## config.mk

```make
export PLATFORM = ihp-sg13g2
export DESIGN_NAME = se_req_scheduler
export DESIGN_NICKNAME = d
export VERILOG_FILES = /design/src/rtl/se_sched_pkg.sv /design/src/rtl/se_rr_arbiter.sv /design/src/rtl/se_req_scheduler.sv
export SDC_FILE = /design/constraint.sdc
export NUM_CORES = 1
export LEC_CHECK = 0
export BUFFER_PORTS_ARGS = -buffer_cell sg13g2_buf_4
export CORE_AREA = 18 18 483 486
export DETAILED_ROUTE_END_ITERATION = 6
export DIE_AREA = 0 0 501 504
export PLACE_DENSITY = 0.49
export SYNTH_ARGS = -nofsm -noshare
export SYNTH_HDL_FRONTEND = slang
export SYNTH_HIERARCHICAL = 1
export SYNTH_SLANG_ARGS = --single-unit
```

## constraint.sdc

```tcl
create_clock -name clock -period 3.3 [get_ports clock]
set_clock_uncertainty 0.15 [all_clocks]
set_input_delay 0.495 -clock clock [delete_from_list [all_inputs] [get_ports clock]]
set_output_delay 0.495 -clock clock [all_outputs]
set_load 0.01 [all_outputs]
```

## src/rtl/se_sched_pkg.sv

```systemverilog
// se_sched_pkg: shared encodings and default widths for the SE request
// scheduler slice.
package se_sched_pkg;

  typedef enum logic [2:0] {
    S_IDLE  = 3'd0,
    S_ISSUE = 3'd1,
    S_WAIT  = 3'd2,
    S_RESP  = 3'd3,
    S_DRAIN = 3'd4
  } state_e;

  localparam int DEF_INST_W = 8;
  localparam int DEF_DATA_W = 128;
  localparam int CNTR_W     = 8;

endpackage

```

## src/rtl/se_rr_arbiter.sv

```systemverilog
// se_rr_arbiter: combinational round-robin pick, searching cyclically
// upward from the pointer.
module se_rr_arbiter
  import se_sched_pkg::*;
#(
  parameter int N  = 2,
  parameter int IW = (N > 1) ? $clog2(N) : 1
) (
  input  logic [N-1:0]  req_i,
  input  logic [IW-1:0] ptr_i,
  output logic [N-1:0]  gnt_o,
  output logic [IW-1:0] idx_o,
  output logic          any_o
);

  int j;

  always_comb begin
    gnt_o = '0;
    idx_o = '0;
    any_o = 1'b0;
    j     = 0;
    for (int k = 0; k < N; k++) begin
      j = (int'(ptr_i) + k) % N;
      if (!any_o && req_i[IW'(j)]) begin
        any_o = 1'b1;
        idx_o = IW'(j);
      end
    end
    if (any_o) gnt_o[idx_o] = 1'b1;
  end

endmodule

```

## src/rtl/se_req_scheduler.sv

```systemverilog
// se_req_scheduler: shares one rolled SE among NUM_REQ requesters with
// round-robin grants, per-op latency reporting and a WAIT watchdog.
module se_req_scheduler
  import se_sched_pkg::*;
#(
  parameter int NUM_REQ = 2,
  parameter int DATA_W  = DEF_DATA_W,
  parameter int INST_W  = DEF_INST_W,
  parameter int LAT_W   = 16,
  parameter int TIMEOUT = 1024
) (
  input  logic                      clock,
  input  logic                      reset,
  input  logic [NUM_REQ-1:0]        req_valid,
  output logic [NUM_REQ-1:0]        req_ready,
  input  logic [NUM_REQ*INST_W-1:0] req_inst,
  input  logic [NUM_REQ*DATA_W-1:0] req_op1,
  input  logic [NUM_REQ*DATA_W-1:0] req_op2,
  input  logic [NUM_REQ*DATA_W-1:0] req_cond,
  output logic [NUM_REQ-1:0]        rsp_valid,
  input  logic [NUM_REQ-1:0]        rsp_ready,
  output logic [DATA_W-1:0]         rsp_result,
  output logic                      rsp_err,
  output logic [INST_W-1:0]         se_in_inst,
  output logic [DATA_W-1:0]         se_in_op1,
  output logic [DATA_W-1:0]         se_in_op2,
  output logic [DATA_W-1:0]         se_in_cond,
  output logic                      se_in_valid,
  input  logic                      se_in_ready,
  input  logic [DATA_W-1:0]         se_out_result,
  input  logic                      se_out_valid,
  output logic                      se_out_ready,
  input  logic [CNTR_W-1:0]         se_out_cntr,
  output logic [LAT_W-1:0]          last_lat,
  output logic [CNTR_W-1:0]         last_cntr,
  output logic                      busy
);

  localparam int IW = (NUM_REQ > 1) ? $clog2(NUM_REQ) : 1;
  localparam logic [LAT_W-1:0] TMO_LAST = LAT_W'(TIMEOUT - 1);
  localparam logic [LAT_W-1:0] TMO_VAL  = LAT_W'(TIMEOUT);

  state_e              state_q;
  logic [IW-1:0]       ptr_q, owner_q;
  logic [INST_W-1:0]   inst_q;
  logic [DATA_W-1:0]   op1_q, op2_q, cond_q, res_q;
  logic [LAT_W-1:0]    lat_q, last_lat_q;
  logic [CNTR_W-1:0]   last_cntr_q;
  logic                err_q, drain_q;

  logic [INST_W-1:0]   inst_a [NUM_REQ];
  logic [DATA_W-1:0]   op1_a  [NUM_REQ];
  logic [DATA_W-1:0]   op2_a  [NUM_REQ];
  logic [DATA_W-1:0]   cond_a [NUM_REQ];

  for (genvar g = 0; g < NUM_REQ; g++) begin : g_unpack
    assign inst_a[g] = req_inst[g*INST_W +: INST_W];
    assign op1_a[g]  = req_op1[g*DATA_W +: DATA_W];
    assign op2_a[g]  = req_op2[g*DATA_W +: DATA_W];
    assign cond_a[g] = req_cond[g*DATA_W +: DATA_W];
  end

  logic [NUM_REQ-1:0] gnt, own_oh;
  logic [IW-1:0]      gidx, ptr_nxt;
  logic               gany;

  se_rr_arbiter #(
    .N  (NUM_REQ),
    .IW (IW)
  ) u_arb (
    .req_i (req_valid),
    .ptr_i (ptr_q),
    .gnt_o (gnt),
    .idx_o (gidx),
    .any_o (gany)
  );

  assign ptr_nxt = (gidx == IW'(NUM_REQ - 1)) ? '0 : gidx + 1'b1;

  always_comb begin
    own_oh = '0;
    own_oh[owner_q] = 1'b1;
  end

  // Reset must also suppress the combinational accept.
  assign req_ready    = (state_q == S_IDLE && !reset) ? gnt : '0;
  assign rsp_valid    = (state_q == S_RESP) ? own_oh : '0;
  assign se_in_valid  = (state_q == S_ISSUE);
  assign se_out_ready = (state_q == S_WAIT) || (state_q == S_DRAIN);
  assign busy         = (state_q != S_IDLE);
  assign se_in_inst   = inst_q;
  assign se_in_op1    = op1_q;
  assign se_in_op2    = op2_q;
  assign se_in_cond   = cond_q;
  assign rsp_result   = res_q;
  assign rsp_err      = err_q;
  assign last_lat     = last_lat_q;
  assign last_cntr    = last_cntr_q;

  always_ff @(posedge clock) begin
    if (reset) begin
      state_q     <= S_IDLE;
      ptr_q       <= '0;
      owner_q     <= '0;
      inst_q      <= '0;
      op1_q       <= '0;
      op2_q       <= '0;
      cond_q      <= '0;
      res_q       <= '0;
      err_q       <= 1'b0;
      drain_q     <= 1'b0;
      lat_q       <= '0;
      last_lat_q  <= '0;
      last_cntr_q <= '0;
    end else begin
      unique case (state_q)
        S_IDLE: begin
          if (gany) begin
            inst_q  <= inst_a[gidx];
            op1_q   <= op1_a[gidx];
            op2_q   <= op2_a[gidx];
            cond_q  <= cond_a[gidx];
            owner_q <= gidx;
            ptr_q   <= ptr_nxt;
            state_q <= S_ISSUE;
          end
        end
        S_ISSUE: begin
          if (se_in_ready) begin
            lat_q   <= '0;
            state_q <= S_WAIT;
          end
        end
        S_WAIT: begin
          if (lat_q != '1) lat_q <= lat_q + 1'b1;
          // A result arriving on the watchdog cycle takes priority.
          if (se_out_valid) begin
            res_q       <= se_out_result;
            err_q       <= 1'b0;
            last_lat_q  <= lat_q;
            last_cntr_q <= se_out_cntr;
            state_q     <= S_RESP;
          end else if (lat_q == TMO_LAST) begin
            res_q      <= '0;
            err_q      <= 1'b1;
            last_lat_q <= TMO_VAL;
            drain_q    <= 1'b1;
            state_q    <= S_RESP;
          end
        end
        S_RESP: begin
          if (rsp_ready[owner_q]) begin
            state_q <= drain_q ? S_DRAIN : S_IDLE;
          end
        end
        S_DRAIN: begin
          if (se_out_valid) begin
            drain_q <= 1'b0;
            state_q <= S_IDLE;
          end
        end
        default: state_q <= S_IDLE;
      endcase
    end
  end

endmodule

```

## ihp-sg13g2_excerpts/config.mk

```make
# Excerpt of ihp-sg13g2/config.mk
# The design's config.mk overrides what is set with ?=.
export DONT_USE_CELLS += \
sg13g2_lgcp_1 \
sg13g2_sighold \
sg13g2_slgcp_1 \
sg13g2_dfrbp_2
export MIN_ROUTING_LAYER    ?= Metal2
export MAX_ROUTING_LAYER    ?= Metal5
```

## ihp-sg13g2_excerpts/tech.lef

```lef
# Excerpt of ihp-sg13g2/lef/sg13g2_tech.lef
LAYER Metal2
  TYPE ROUTING ;
  DIRECTION VERTICAL ;
  PITCH 0.48 ;
  WIDTH 0.20 ;
END Metal2
LAYER Metal3
  TYPE ROUTING ;
  DIRECTION HORIZONTAL ;
  PITCH 0.42 ;
  WIDTH 0.20 ;
END Metal3
LAYER Metal4
  TYPE ROUTING ;
  DIRECTION VERTICAL ;
  PITCH 0.48 ;
  WIDTH 0.20 ;
END Metal4
LAYER Metal5
  TYPE ROUTING ;
  DIRECTION HORIZONTAL ;
  PITCH 0.42 ;
  WIDTH 0.20 ;
END Metal5
# Excerpt of ihp-sg13g2/lef/sg13g2_stdcell.lef
SITE CoreSite
  CLASS CORE ;
  SIZE 0.48 BY 3.78 ;
END CoreSite
```

## ihp-sg13g2_excerpts/setRC.tcl

```tcl
# Excerpt of ihp-sg13g2/setRC.tcl
# Resistance in kohm and capacitance in pF, per um of wire. Final timing uses extracted values instead.
set_layer_rc -layer Metal2 -resistance 2.53519E-03 -capacitance 1.69121E-04
set_layer_rc -layer Metal3 -resistance 1.54329E-03 -capacitance 1.82832E-04
set_layer_rc -layer Metal4 -resistance 6.31424E-04 -capacitance 1.66454E-04
set_layer_rc -layer Metal5 -resistance 6.84051E-04 -capacitance 8.57431E-05
set_wire_rc -signal -resistance 2.07259E-03 -capacitance 1.73072E-04
set_wire_rc -clock -resistance 2.48603E-03 -capacitance 1.44812E-04
```

## ihp-sg13g2_excerpts/cells.lib

```liberty
/* Excerpt of the cell library that the flow read, with its values unchanged. Cells: for some kinds
   of gate, the type with the most total area after synthesis of run 1. Some cells of the worst
   setup path after synthesis of run 1 are included. Some of that path's arcs have their delay
   table, in full. The other tables are samples, cut to their first index points. Other cells,
   attributes and tables are omitted. */
/* ihp-sg13g2/lib/sg13g2_stdcell_typ_1p20V_25C.lib */
library (sg13g2_stdcell_typ_1p20V_25C) {
  delay_model : table_lookup;
  capacitive_load_unit (1,pf);
  leakage_power_unit : "1pW";
  time_unit : "1ns";
  voltage_unit : "1V";
  nom_temperature : 25;
  nom_voltage : 1.2;
  operating_conditions (sg13g2_stdcell_typ_1p20V_25C) {
    process : 1;
    temperature : 25;
    voltage : 1.2;
  }
  lu_table_template (TIMING_DELAY_7x7ds1) {
    variable_1 : input_net_transition;
    variable_2 : total_output_net_capacitance;
  }
  power_lut_template (passive_POWER_7x1ds1) {
    variable_1 : input_transition_time;
  }
  cell (sg13g2_a21oi_1) {
    area : 9.072;
    cell_leakage_power : 114.477;
    pin (Y) {
      direction : "output";
      function : "!((A1*A2)+B1)";
    }
    pin (A1) {
      direction : "input";
      capacitance : 0.00301392;
      rise_capacitance : 0.00298592;
      fall_capacitance : 0.00304192;
    }
    pin (A2) {
      direction : "input";
      capacitance : 0.00304949;
      rise_capacitance : 0.00309582;
      fall_capacitance : 0.00300316;
    }
    pin (B1) {
      direction : "input";
      capacitance : 0.00287829;
      rise_capacitance : 0.0029488;
      fall_capacitance : 0.00280779;
    }
  }
  cell (sg13g2_and2_1) {
    area : 9.072;
    pin (X) {
      direction : "output";
      function : "(A*B)";
      timing () {
        related_pin : "B";
        timing_sense : positive_unate;
        timing_type : combinational;
        cell_rise (TIMING_DELAY_7x7ds1) {
          index_1 ("0.0186, 0.0966, 0.174, 0.3294, 0.6408, 1.263, 2.5074");
          index_2 ("0.001, 0.0234, 0.039, 0.0648, 0.108, 0.18, 0.3");
          values ( \
            "0.0708644, 0.139707, 0.183297, 0.254913, 0.374553, 0.573992, 0.906072", \
            "0.101782, 0.171414, 0.21506, 0.286705, 0.406499, 0.60576, 0.938076", \
            "0.12286, 0.19369, 0.237393, 0.309169, 0.428788, 0.628273, 0.960245", \
            "0.153264, 0.226618, 0.270243, 0.341977, 0.461873, 0.661303, 0.993491", \
            "0.194895, 0.275986, 0.319144, 0.390797, 0.510158, 0.709518, 1.04161", \
            "0.249501, 0.343695, 0.388548, 0.460117, 0.57928, 0.778562, 1.11102", \
            "0.321032, 0.436225, 0.485923, 0.559083, 0.679413, 0.879465, 1.2122" \
          );
        }
      }
    }
    pin (A) {
      direction : "input";
      capacitance : 0.00254256;
      rise_capacitance : 0.00254437;
      fall_capacitance : 0.00254074;
    }
    pin (B) {
      direction : "input";
      capacitance : 0.00253612;
      rise_capacitance : 0.0025895;
      fall_capacitance : 0.00248274;
    }
  }
  cell (sg13g2_dfrbpq_1) {
    area : 48.9888;
    cell_leakage_power : 510.516;
    pin (Q) {
      direction : "output";
      function : "IQ";
    }
    pin (CLK) {
      direction : "input";
      capacitance : 0.00276968;
      rise_capacitance : 0.00296935;
      fall_capacitance : 0.00253673;
      internal_power () {
        rise_power (passive_POWER_7x1ds1) {
          index_1 ("0.0186, 0.0966");
          values ( \
            "0.0110468, 0.0106605" \
          );
        }
      }
    }
    pin (D) {
      direction : "input";
      capacitance : 0.00141962;
      rise_capacitance : 0.00140953;
      fall_capacitance : 0.00142972;
    }
    pin (RESET_B) {
      direction : "input";
      capacitance : 0.00508666;
      rise_capacitance : 0.00509659;
      fall_capacitance : 0.00507838;
    }
    ff (IQ,IQN) {
      clear : "RESET_B'";
      clocked_on : "CLK";
      next_state : "D";
    }
  }
  cell (sg13g2_mux2_1) {
    area : 18.144;
    cell_leakage_power : 246.339;
    pin (X) {
      direction : "output";
      function : "(!S*A0)+(S*A1)";
    }
    pin (A0) {
      direction : "input";
      capacitance : 0.00278055;
      rise_capacitance : 0.00282301;
      fall_capacitance : 0.00273808;
    }
    pin (A1) {
      direction : "input";
      capacitance : 0.00288461;
      rise_capacitance : 0.0029269;
      fall_capacitance : 0.00284232;
    }
    pin (S) {
      direction : "input";
      capacitance : 0.00505031;
      rise_capacitance : 0.00509659;
      fall_capacitance : 0.00500403;
    }
  }
  cell (sg13g2_nor2_1) {
    area : 7.2576;
    cell_leakage_power : 82.9235;
    pin (Y) {
      direction : "output";
      function : "!(A+B)";
      timing () {
        related_pin : "A";
        timing_sense : negative_unate;
        timing_type : combinational;
        cell_rise (TIMING_DELAY_7x7ds1) {
          index_1 ("0.0186, 0.0966, 0.174, 0.3294, 0.6408, 1.263, 2.5074");
          index_2 ("0.001, 0.0234, 0.039, 0.0648, 0.108, 0.18, 0.3");
          values ( \
            "0.0419479, 0.172917, 0.262696, 0.410879, 0.65908, 1.07259, 1.76256", \
            "0.0656106, 0.20404, 0.294121, 0.442904, 0.691418, 1.10509, 1.79543", \
            "0.078468, 0.231196, 0.322426, 0.471306, 0.720053, 1.13415, 1.82326", \
            "0.0942048, 0.278964, 0.376611, 0.528871, 0.778382, 1.19248, 1.88214", \
            "0.113173, 0.354733, 0.468592, 0.635964, 0.89528, 1.31255, 2.0027", \
            "0.138483, 0.462657, 0.607311, 0.806095, 1.09842, 1.54006, 2.23976", \
            "0.171975, 0.607649, 0.801928, 1.06065, 1.41535, 1.92632, 2.68189" \
          );
        }
      }
    }
    pin (A) {
      direction : "input";
      capacitance : 0.00304068;
      rise_capacitance : 0.00301218;
      fall_capacitance : 0.00306918;
    }
    pin (B) {
      direction : "input";
      capacitance : 0.00291906;
      rise_capacitance : 0.00299277;
      fall_capacitance : 0.00284534;
    }
  }
  cell (sg13g2_o21ai_1) {
    area : 9.072;
    cell_leakage_power : 126.64;
    pin (Y) {
      direction : "output";
      function : "!((A1+A2)*B1)";
    }
    pin (A1) {
      direction : "input";
      capacitance : 0.00337155;
      rise_capacitance : 0.00346418;
      fall_capacitance : 0.00327892;
    }
    pin (A2) {
      direction : "input";
      capacitance : 0.0033406;
      rise_capacitance : 0.00352754;
      fall_capacitance : 0.00315366;
    }
    pin (B1) {
      direction : "input";
      capacitance : 0.00320963;
      rise_capacitance : 0.00329962;
      fall_capacitance : 0.00311964;
    }
  }
}
```

Use of the excerpt's cells after synthesis of run 1
{"cell_type": "dfrbpq_1", "n": 567, "area_um2": 27776.6}
{"cell_type": "mux2_1", "n": 394, "area_um2": 7148.7}
{"cell_type": "nor2_1", "n": 800, "area_um2": 5806.1}
{"cell_type": "a21oi_1", "n": 174, "area_um2": 1578.5}
{"cell_type": "o21ai_1", "n": 154, "area_um2": 1397.1}
{"cell_type": "and2_1", "n": 9, "area_um2": 81.6}
{"cell_type": "other types (28)", "n": 908, "area_um2": 8977.5}
{"cell_type": "all cells", "n": 3006, "area_um2": 52766.2}

Slew, load and delay along the worst setup path after synthesis of run 1
OpenSTA, ideal clock, no wires.
{"block": "synth_path_start", "path_kind": "in2out", "input_arrival_ns": 0.4950}
{"cell_type": "buf_1", "pins": "A to X", "edges": "fall to fall", "in_slew_ns": 0.0000, "load_cap_pF": 0.0050, "arc_delay_ns": 0.0548}
{"cell_type": "buf_1", "pins": "A to X", "edges": "fall to fall", "in_slew_ns": 0.0255, "load_cap_pF": 0.0201, "arc_delay_ns": 0.1028}
{"cell_type": "buf_1", "pins": "A to X", "edges": "fall to fall", "in_slew_ns": 0.0703, "load_cap_pF": 0.0232, "arc_delay_ns": 0.1300}
{"cell_type": "nor2_1", "pins": "A to Y", "edges": "fall to rise", "in_slew_ns": 0.0795, "load_cap_pF": 0.0052, "arc_delay_ns": 0.0860}
{"cell_type": "and2_1", "pins": "B to X", "edges": "rise to rise", "in_slew_ns": 0.0700, "load_cap_pF": 0.0100, "arc_delay_ns": 0.1191}
{"block": "synth_capture", "arrival_time_ns": 0.9876, "required_ns": 2.6550, "setup_slack_ns": 1.6674}

==> results.py, run 1 <==
metrics = {
    "clock_tree": {
        "clock-sinks": 567,
        "clock_tree_from_tritoncts": "done",
        "post_cts_resized": 0,
        "cts-root-buf": "buf_16",
        "cts_inserted_buffers": 89,
        "cts_htree_levels": 4,
        "post-cts-setup-buffer-count": 0,
        "cts-hold-fix-buffers": 0,
        "clk_pin_slew_worst_paths_ns": 0.03,
        "cts-root-to-sink-buffers": 3,
        "clkLatencyLatePin_ns": 0.35,
    },
    "die": {
        "total_i_o_pin_count": 1480,
        "die_x_um": 501,
        "tap_cell_instance_count": 0,
        "core_footprint_um2": 216000,
        "floorplan.rows": 123,
        "floorplan.initialDensity_pct": 24.43,
        "die_area_um2": 252500,
        "floorplan.die.height_um": 504,
    },
    "logic_synthesis": {
        "postSynthAreaPerCell_um2": 17.55,
        "yosys_synthesis_warning_count": 4,
        "synth-seq-area-share_pct": 52.64,
        "ffs_latches_synth": 567,
        "post_synthesis_cell_count": 3006,
        "post_synth_instance_area_um2": 52770,
        "synth.distinct_cells": 34,
    },
    "timing": {
        "final_min_period_over_clock_period_pct": 67.46,
        "drv_fanout": 1,
        "final.min_clock_period_ns": 2.226,
        "final-hold-violation-count": 0,
        "totalNegativeSetupSlack_ns": 0,
        "setup_repair_after_global_routing_missed_its_margin": "false",
        "timing.final.ws_setup_ns": 1.074,
        "timing.max_slew.rel_slack_pct": 74.38,
        "final-max-slew-violation-count": 0,
        "setup_violations": 0,
        "tightest_slew_ns": 0.6423,
        "max_freq_ghz": 0.4492,
    },
    "flow_run": {
        "max-cap-violations": 0,
    },
    "critical_path": {
        "worst_ep_arrival_time_ns": 2.31,
        "worst_r2r_startpoint": "state_q[2]",
        "crit_end_category": "flip-flop",
        "worstSetupStartpointType": "flip-flop",
        "critical_path.reg2reg.endpoint": "se_in_cond[73]",
        "critical_path_peak_fanout": 8,
        "timing.setup.critical_path_class": "flip-flop to flip-flop",
        "r2r_setup_slack_ns": 1.07,
        "worstRegToRegCells": 8,
        "cp_data_required_time_ns": 3.38,
    },
    "final_layout": {
        "areaGrowthSynthToFinish_pct": 56.22,
        "final_util_pct": 38.16,
        "fillCellCount": 13700,
        "nets": 6178,
        "finalNonFillerCells": 5261,
        "layout_cell_share_with_drive_strength_beyond_1_pct": 31.05,
    },
    "detailed_routing": {
        "vias": 28009,
        "remaining_drc_errors": 0,
        "first_iter_violations": 1291,
        "ant_nets": 0,
        "firstDrtPassIters": 5,
        "post_drt_via_cell_ratio": 5.324,
        "route.detailed.wl_per_inst_um": 44.01,
        "totalWireLength_mm": 231.6,
    },
    "power_and_ir_drop": {
        "power.leakage_nw": 8955,
        "power.density_nw_per_um2": 262.3,
        "total_switching_power_mw": 4.857,
        "clock_power_share_pct": 30.6,
        "ir_drop_mv": 5.099,
        "switching_share_pct": 22.46,
        "combinationalPowerShare_pct": 20.1,
        "fin_total_pwr_mw": 21.62,
        "seq_power_share_pct": 49.4,
        "internal-power_mw": 16.75,
    },
    "placed_design": {
        "finalWeightedCongestion": 0.6751,
        "dp_hpwl_mm": 204.8,
        "number_of_placed_instances_with_taps_included": 5159,
        "place_ws_ns": 0.8753,
        "io_buffer_count": 1478,
    },
    "grt": {
        "antenna_violations_before_repair": 2,
        "grt_first_pass_wirelength_mm": 305.1,
        "vias_in_the_first_global_route": 30687,
        "groute.usage.overall_pct": 11.47,
        "grt_start_max_net_pins": 17,
        "globalRoute.totalOverflow": 0,
    },
    "worst_hold_path": {
        "holdPathStages": 2,
        "min_to": "last_cntr[0]",
        "hold_path_class": "flip-flop to flip-flop",
        "min-delay-start": "last_cntr[0]",
    },
    "status": {
        "run_status": "complete, but fails checks",
        "violations": "max-fanout violations",
    },
}
-- cells in the final DEF (no fill, tap or decap), types with 5 or more instances in the layout --
cell and count:
nor2_1 800, o21ai_1 154, inv_1 13, buf_1 339, a21oi_1 174, nor3_1 398, nor2b_1 5, buf_4 1487
dfrbpq_1 567, buf_8 9, nand4_1 6, buf_16 98, tiehi 567, and2_1 9, nand2_1 173, buf_2 27
mux2_1 394, nand3_1 7
-- kinds of logic after synthesis --
logic type / after synthesis / share of synthesized area (%)
AOI/OAI and AO/OA: 339 / 5.907
other: 1 / 0.01375
buffers and inverters: 285 / 6.571
DFF: 567 / 52.64
xor gates and xnor gates: 1 / 0.02751
and+or+nand+nor: 1419 / 21.29
muxes: 394 / 13.55
-- routing by layer --
| layer | track usage, % | vias up | wire length [um] |
|---|---|---|---|
| Metal1 | - | 14508 | - |
| Metal3 | 20.05 | 356 | 111400 |
| Metal4 | 0.2006 | 0 | 3589 |
| Metal2 | 26.13 | 13145 | 116600 |
| Metal5 | 0 | - | 0 |
-- worst max path at each step --
stage,startpoint,endpoint,slack [ns],cells after the start
floorplan,reset,req_ready[0],1.67,5
detailed placement,state_q[2],se_in_cond[21],0.88,9
finish,state_q[2],se_in_cond[73],1.07,8
global route,state_q[2],se_in_cond[73],0.67,8
CTS,state_q[2],se_in_cond[33],0.83,9
global placement,state_q[2],se_in_cond[21],0.87,9
-- power by group through the flow --
| stage | registers [mW] | logic (mW) | clock network (mW) |
|---|---|---|---|
| final | 10.7 | 4.34 | 6.61 |
| after global routing | 10.7 | 4.72 | 6.97 |
| after CTS | 10.7 | 4.39 | 6.69 |
| after detailed placement | 10.8 | 4.38 | 0 |
| after global placement | 10.7 | 4.39 | 0 |
| after floorplan | 10.8 | 1.73 | 0 |
-- Yosys cell counts --
library cell | instances | share of area (%)
nor4_2 | 4 | 0.17
a21oi_1 | 174 | 3.0
dfrbpq_1 | 567 | 53
buf_1 | 123 | 1.7
nor2_1 | 800 | 11
tiehi | 1 | 0.014
nand3b_1 | 3 | 0.072
nand2b_1 | 2 | 0.034
a221oi_1 | 2 | 0.055
or3_1 | 3 | 0.072
xnor2_1 | 1 | 0.028
nor2_2 | 1 | 0.021
a22oi_1 | 4 | 0.082
nor3_2 | 2 | 0.062
o21ai_1 | 154 | 2.6
nor2b_2 | 2 | 0.048
mux2_1 | 394 | 14
nand2_1 | 173 | 2.4
buf_8 | 22 | 0.98
inv_1 | 10 | 0.10
nand3_1 | 7 | 0.12
a21o_1 | 2 | 0.048
and3_1 | 1 | 0.024
buf_4 | 51 | 1.4
and2_1 | 9 | 0.15
and4_1 | 2 | 0.055
buf_2 | 64 | 1.1
nor3_1 | 398 | 6.8
a21oi_2 | 2 | 0.055
buf_16 | 15 | 1.3
or4_1 | 1 | 0.028
a21o_2 | 1 | 0.028
nor2b_1 | 5 | 0.086
nand4_1 | 6 | 0.12
-- cell type report --
| class | instances | area, um2 | share of cell area [%] |
|---|---|---|---|
| inverter | 10 | 54.43 | 0.06603 |
| clock buffer | 98 | 4445 | 5.393 |
| timing repair buffer | 1862 | 24500 | 29.72 |
| tie | 567 | 4115 | 4.992 |
| sequential | 567 | 27780 | 33.70 |
| clock inverter | 3 | 16.33 | 0.01981 |
| multi-input combinational | 2153 | 21520 | 26.10 |
| antenna | 1 | 5.443 | 0.006603 |
-- registers in the layout (all words and copies together), names as in the netlist --
signal	cells
se_in_op2	128
rsp_result	128
ptr_q	1
se_in_cond	128
last_cntr	8
owner_q	1
se_in_op1	128
drain_q	1
lat_q	16
rsp_err	1
se_in_inst	8
last_lat	16
state_q	3
-- critical path, cell delays in order (launching register included) --
cell and delay (ns):
dfrbpq_1 0.20, buf_1 0.13, nor3_1 0.24, nand2_1 0.60, buf_8 0.24, buf_1 0.14, buf_1 0.13, nor2_1 0.19
nor3_1 0.07
-- per-stage QoR --
step	hold slack, ns	instance area [um2]
after floorplan	0.1333	56870
final	0.1508	82430
after detailed placement	0.1442	77960
after global placement	0.1456	77960
after CTS	0.02970	82420
after global routing	0.04469	82430
Note: power is estimated with default switching activity, not from simulation.
==> inputs of run 2 (changes only) <==
CORE_AREA = 18 18 485 488   (was 18 18 483 486)
DIE_AREA = 0 0 503 506   (was 0 0 501 504)
PLACE_DENSITY = 0.51   (was 0.49)
clock period = 2 ns   (was 3.3 ns; I/O delays follow)
==> results.py, run 2 (synthesis results as in run 1) <==
metrics = {
    "clock_tree": {
        "cts_inserted_buffers": 89,
        "clock-sinks": 567,
        "cts-root-buf": "buf_16",
        "cts-root-to-sink-buffers": 3,
        "post-cts-setup-buffer-count": 0,
        "cts_htree_levels": 4,
        "clkLatencyLatePin_ns": 0.35,
        "clock_tree_from_tritoncts": "done",
        "clk_pin_slew_worst_paths_ns": 0.03,
    },
    "die": {
        "floorplan.initialDensity_pct": 24.13,
        "core_footprint_um2": 218700,
        "die_x_um": 503,
        "floorplan.rows": 124,
        "tap_cell_instance_count": 0,
        "floorplan.die.height_um": 506,
        "total_i_o_pin_count": 1480,
        "die_area_um2": 254500,
    },
    "detailed_routing": {
        "vias": 29896,
        "remaining_drc_errors": 0,
        "route.detailed.wl_per_inst_um": 43.06,
        "post_drt_via_cell_ratio": 5.320,
        "first_iter_violations": 1419,
        "firstDrtPassIters": 5,
        "ant_nets": 0,
        "totalWireLength_mm": 242.0,
    },
    "timing": {
        "tightest_slew_ns": 0.3217,
        "totalNegativeSetupSlack_ns": 0,
        "timing.final.ws_setup_ns": 0.1624,
        "timing.max_slew.rel_slack_pct": 87.17,
        "final_min_period_over_clock_period_pct": 91.88,
        "final-hold-violation-count": 0,
        "setup_violations": 0,
        "max_freq_ghz": 0.5442,
        "setup_repair_after_global_routing_missed_its_margin": "false",
        "drv_fanout": 1,
        "final.min_clock_period_ns": 1.838,
        "final-max-slew-violation-count": 0,
    },
    "critical_path": {
        "crit_end_category": "flip-flop",
        "critical_path.reg2reg.endpoint": "se_in_op1[76]",
        "worst_r2r_startpoint": "ptr_q",
        "worstSetupStartpointType": "flip-flop",
        "critical_path_peak_fanout": 8,
        "cpPeakStageDelay_ns": 0.40,
        "crit_chain": "and2_2, buf_8, buf_2, buf_2, buf_1, mux2_1, dlygate4sd3_1, nor2_1, nor3_1",
        "crit_path_most_repeated_cell": "buf_2",
        "r2r_setup_slack_ns": 0.16,
        "worst_ep_arrival_time_ns": 1.92,
        "cp_data_required_time_ns": 2.08,
        "crit_slowest_cell": "dlygate4sd3_1",
        "timing.setup.critical_path_class": "flip-flop to flip-flop",
        "worstRegToRegCells": 9,
    },
    "grt": {
        "antenna_violations_before_repair": 2,
        "grt_first_pass_wirelength_mm": 319.1,
        "global_route.usage.metal4_pct": 0.1541,
        "gr_peak_layer": "Metal2",
        "groute.layer.metal2.usage_pct": 27.35,
        "vias_in_the_first_global_route": 32321,
        "groute.usage.overall_pct": 11.87,
        "globalRoute.totalOverflow": 0,
        "grt.metal3_usage_pct": 20.49,
        "grt_start_max_net_pins": 17,
    },
    "placed_design": {
        "finalWeightedCongestion": 0.6833,
        "dp_hpwl_mm": 211.1,
        "io_buffer_count": 1478,
        "place_ws_ns": 0.1556,
        "placed_cell_area_um2": 78600,
    },
    "final_layout": {
        "final_cell_mix": "buf_4 (1,501), nor2_1 (800), dfrbpq_1 (567), tiehi (567), nor3_1 (398)",
        "layout_commonest_cell": "buf_4",
        "fillCellCount": 13526,
        "layout_cell_share_with_drive_strength_beyond_1_pct": 30.17,
        "final_area_um2": 88260,
        "nets": 6536,
        "areaGrowthSynthToFinish_pct": 67.26,
        "final_util_pct": 40.36,
    },
    "power_and_ir_drop": {
        "internal-power_mw": 28.13,
        "clock_power_share_pct": 30.1,
        "power.density_nw_per_um2": 411.8,
        "power.leakage_nw": 8882,
        "ir_drop_mv": 7.137,
        "total_switching_power_mw": 8.205,
        "switching_share_pct": 22.58,
        "combinationalPowerShare_pct": 21.6,
        "seq_power_share_pct": 48.4,
    },
    "status": {
        "run_status": "complete, but fails checks",
        "violations": "max-fanout violations",
    },
    "worst_hold_path": {
        "min-delay-start": "req_op2[46]",
        "holdPathStages": 4,
        "min_to": "se_in_op2[46]",
        "hold_path_class": "input port to flip-flop",
    },
    "flow_run": {
        "max-cap-violations": 0,
    },
}
==> run 2: cell types whose count changed in the layout (fill, tap and decap cells not counted), sizes merged <==
cell,change
buf,+42
antennanp,+1
dlygate4sd3,+316
==> run 2: critical path: cells and delay by family (launching register included) <==
family	cells	cell delay, ns
multiplexers	1	0.18
flip-flops	1	0.21
AND/OR/NAND/NOR	3	0.27
buffers and inverters	5	0.90
==> run 2: cell type report <==
class                      count  area, um2  share of cell area [%]
antenna                        2      10.89                 0.01234
clock buffer                  98       4445                   5.037
clock inverter                 3      16.33                 0.01850
inverter                      10      54.43                 0.06168
multi-input combinational   2153      21520                   24.38
sequential                   567      27780                   31.47
tie                          567       4115                   4.663
timing repair buffer        2220      30320                   34.36
==> run 2: worst max path at each step <==
stage,to,cells past startpoint,slack [ns],startpoint
CTS,se_in_op2[65],9,0.02,ptr_q
global placement,se_in_op2[76],9,0.18,req_valid[0]
floorplan,rsp_result[37],10,0.60,lat_q[2]
finish,se_in_op1[76],9,0.16,ptr_q
detailed placement,se_in_op2[76],9,0.16,req_valid[0]
global route,req_ready[1],5,0.001,state_q[2]
==> run 2: layer usage <==
layer	wire, um	vias to the layer above
Metal1	-	15250
Metal2	122800	14176
Metal3	114700	462
Metal5	212	-
Metal4	4198	8
==> run 2: power by group through the flow <==
| stage | logic [mW] | clock network (mW) | registers, mW |
|---|---|---|---|
| floorplan | 2.86 | 0 | 17.8 |
| global placement | 7.41 | 0 | 17.7 |
| detailed placement | 7.40 | 0 | 17.7 |
| CTS | 7.88 | 11.1 | 17.6 |
| global route | 8.50 | 11.5 | 17.7 |
| finish | 7.84 | 10.9 | 17.6 |
==> run 2: repair_timing <==
| action | 4_1_cts | 5_1_grt |
|---|---|---|
| endpoints found under the setup margin | 1 | 7 |
| hold buffers | 298 | 18 |
| hold endpoints to repair | 225 | 12 |
| gates resized for setup | 3 | 4 |
| pin swaps | 0 | 0 |
==> run 2: metrics by stage <==
step	instances	power [mW]	hold slack (ns)
after CTS	5600	36.52	0.0004741
final	5620	36.34	0.1010
after global placement	5201	25.07	0.1430
after global routing	5619	37.66	0.0003243
after detailed placement	5201	25.11	0.1440
after floorplan	3572	20.62	0.1333
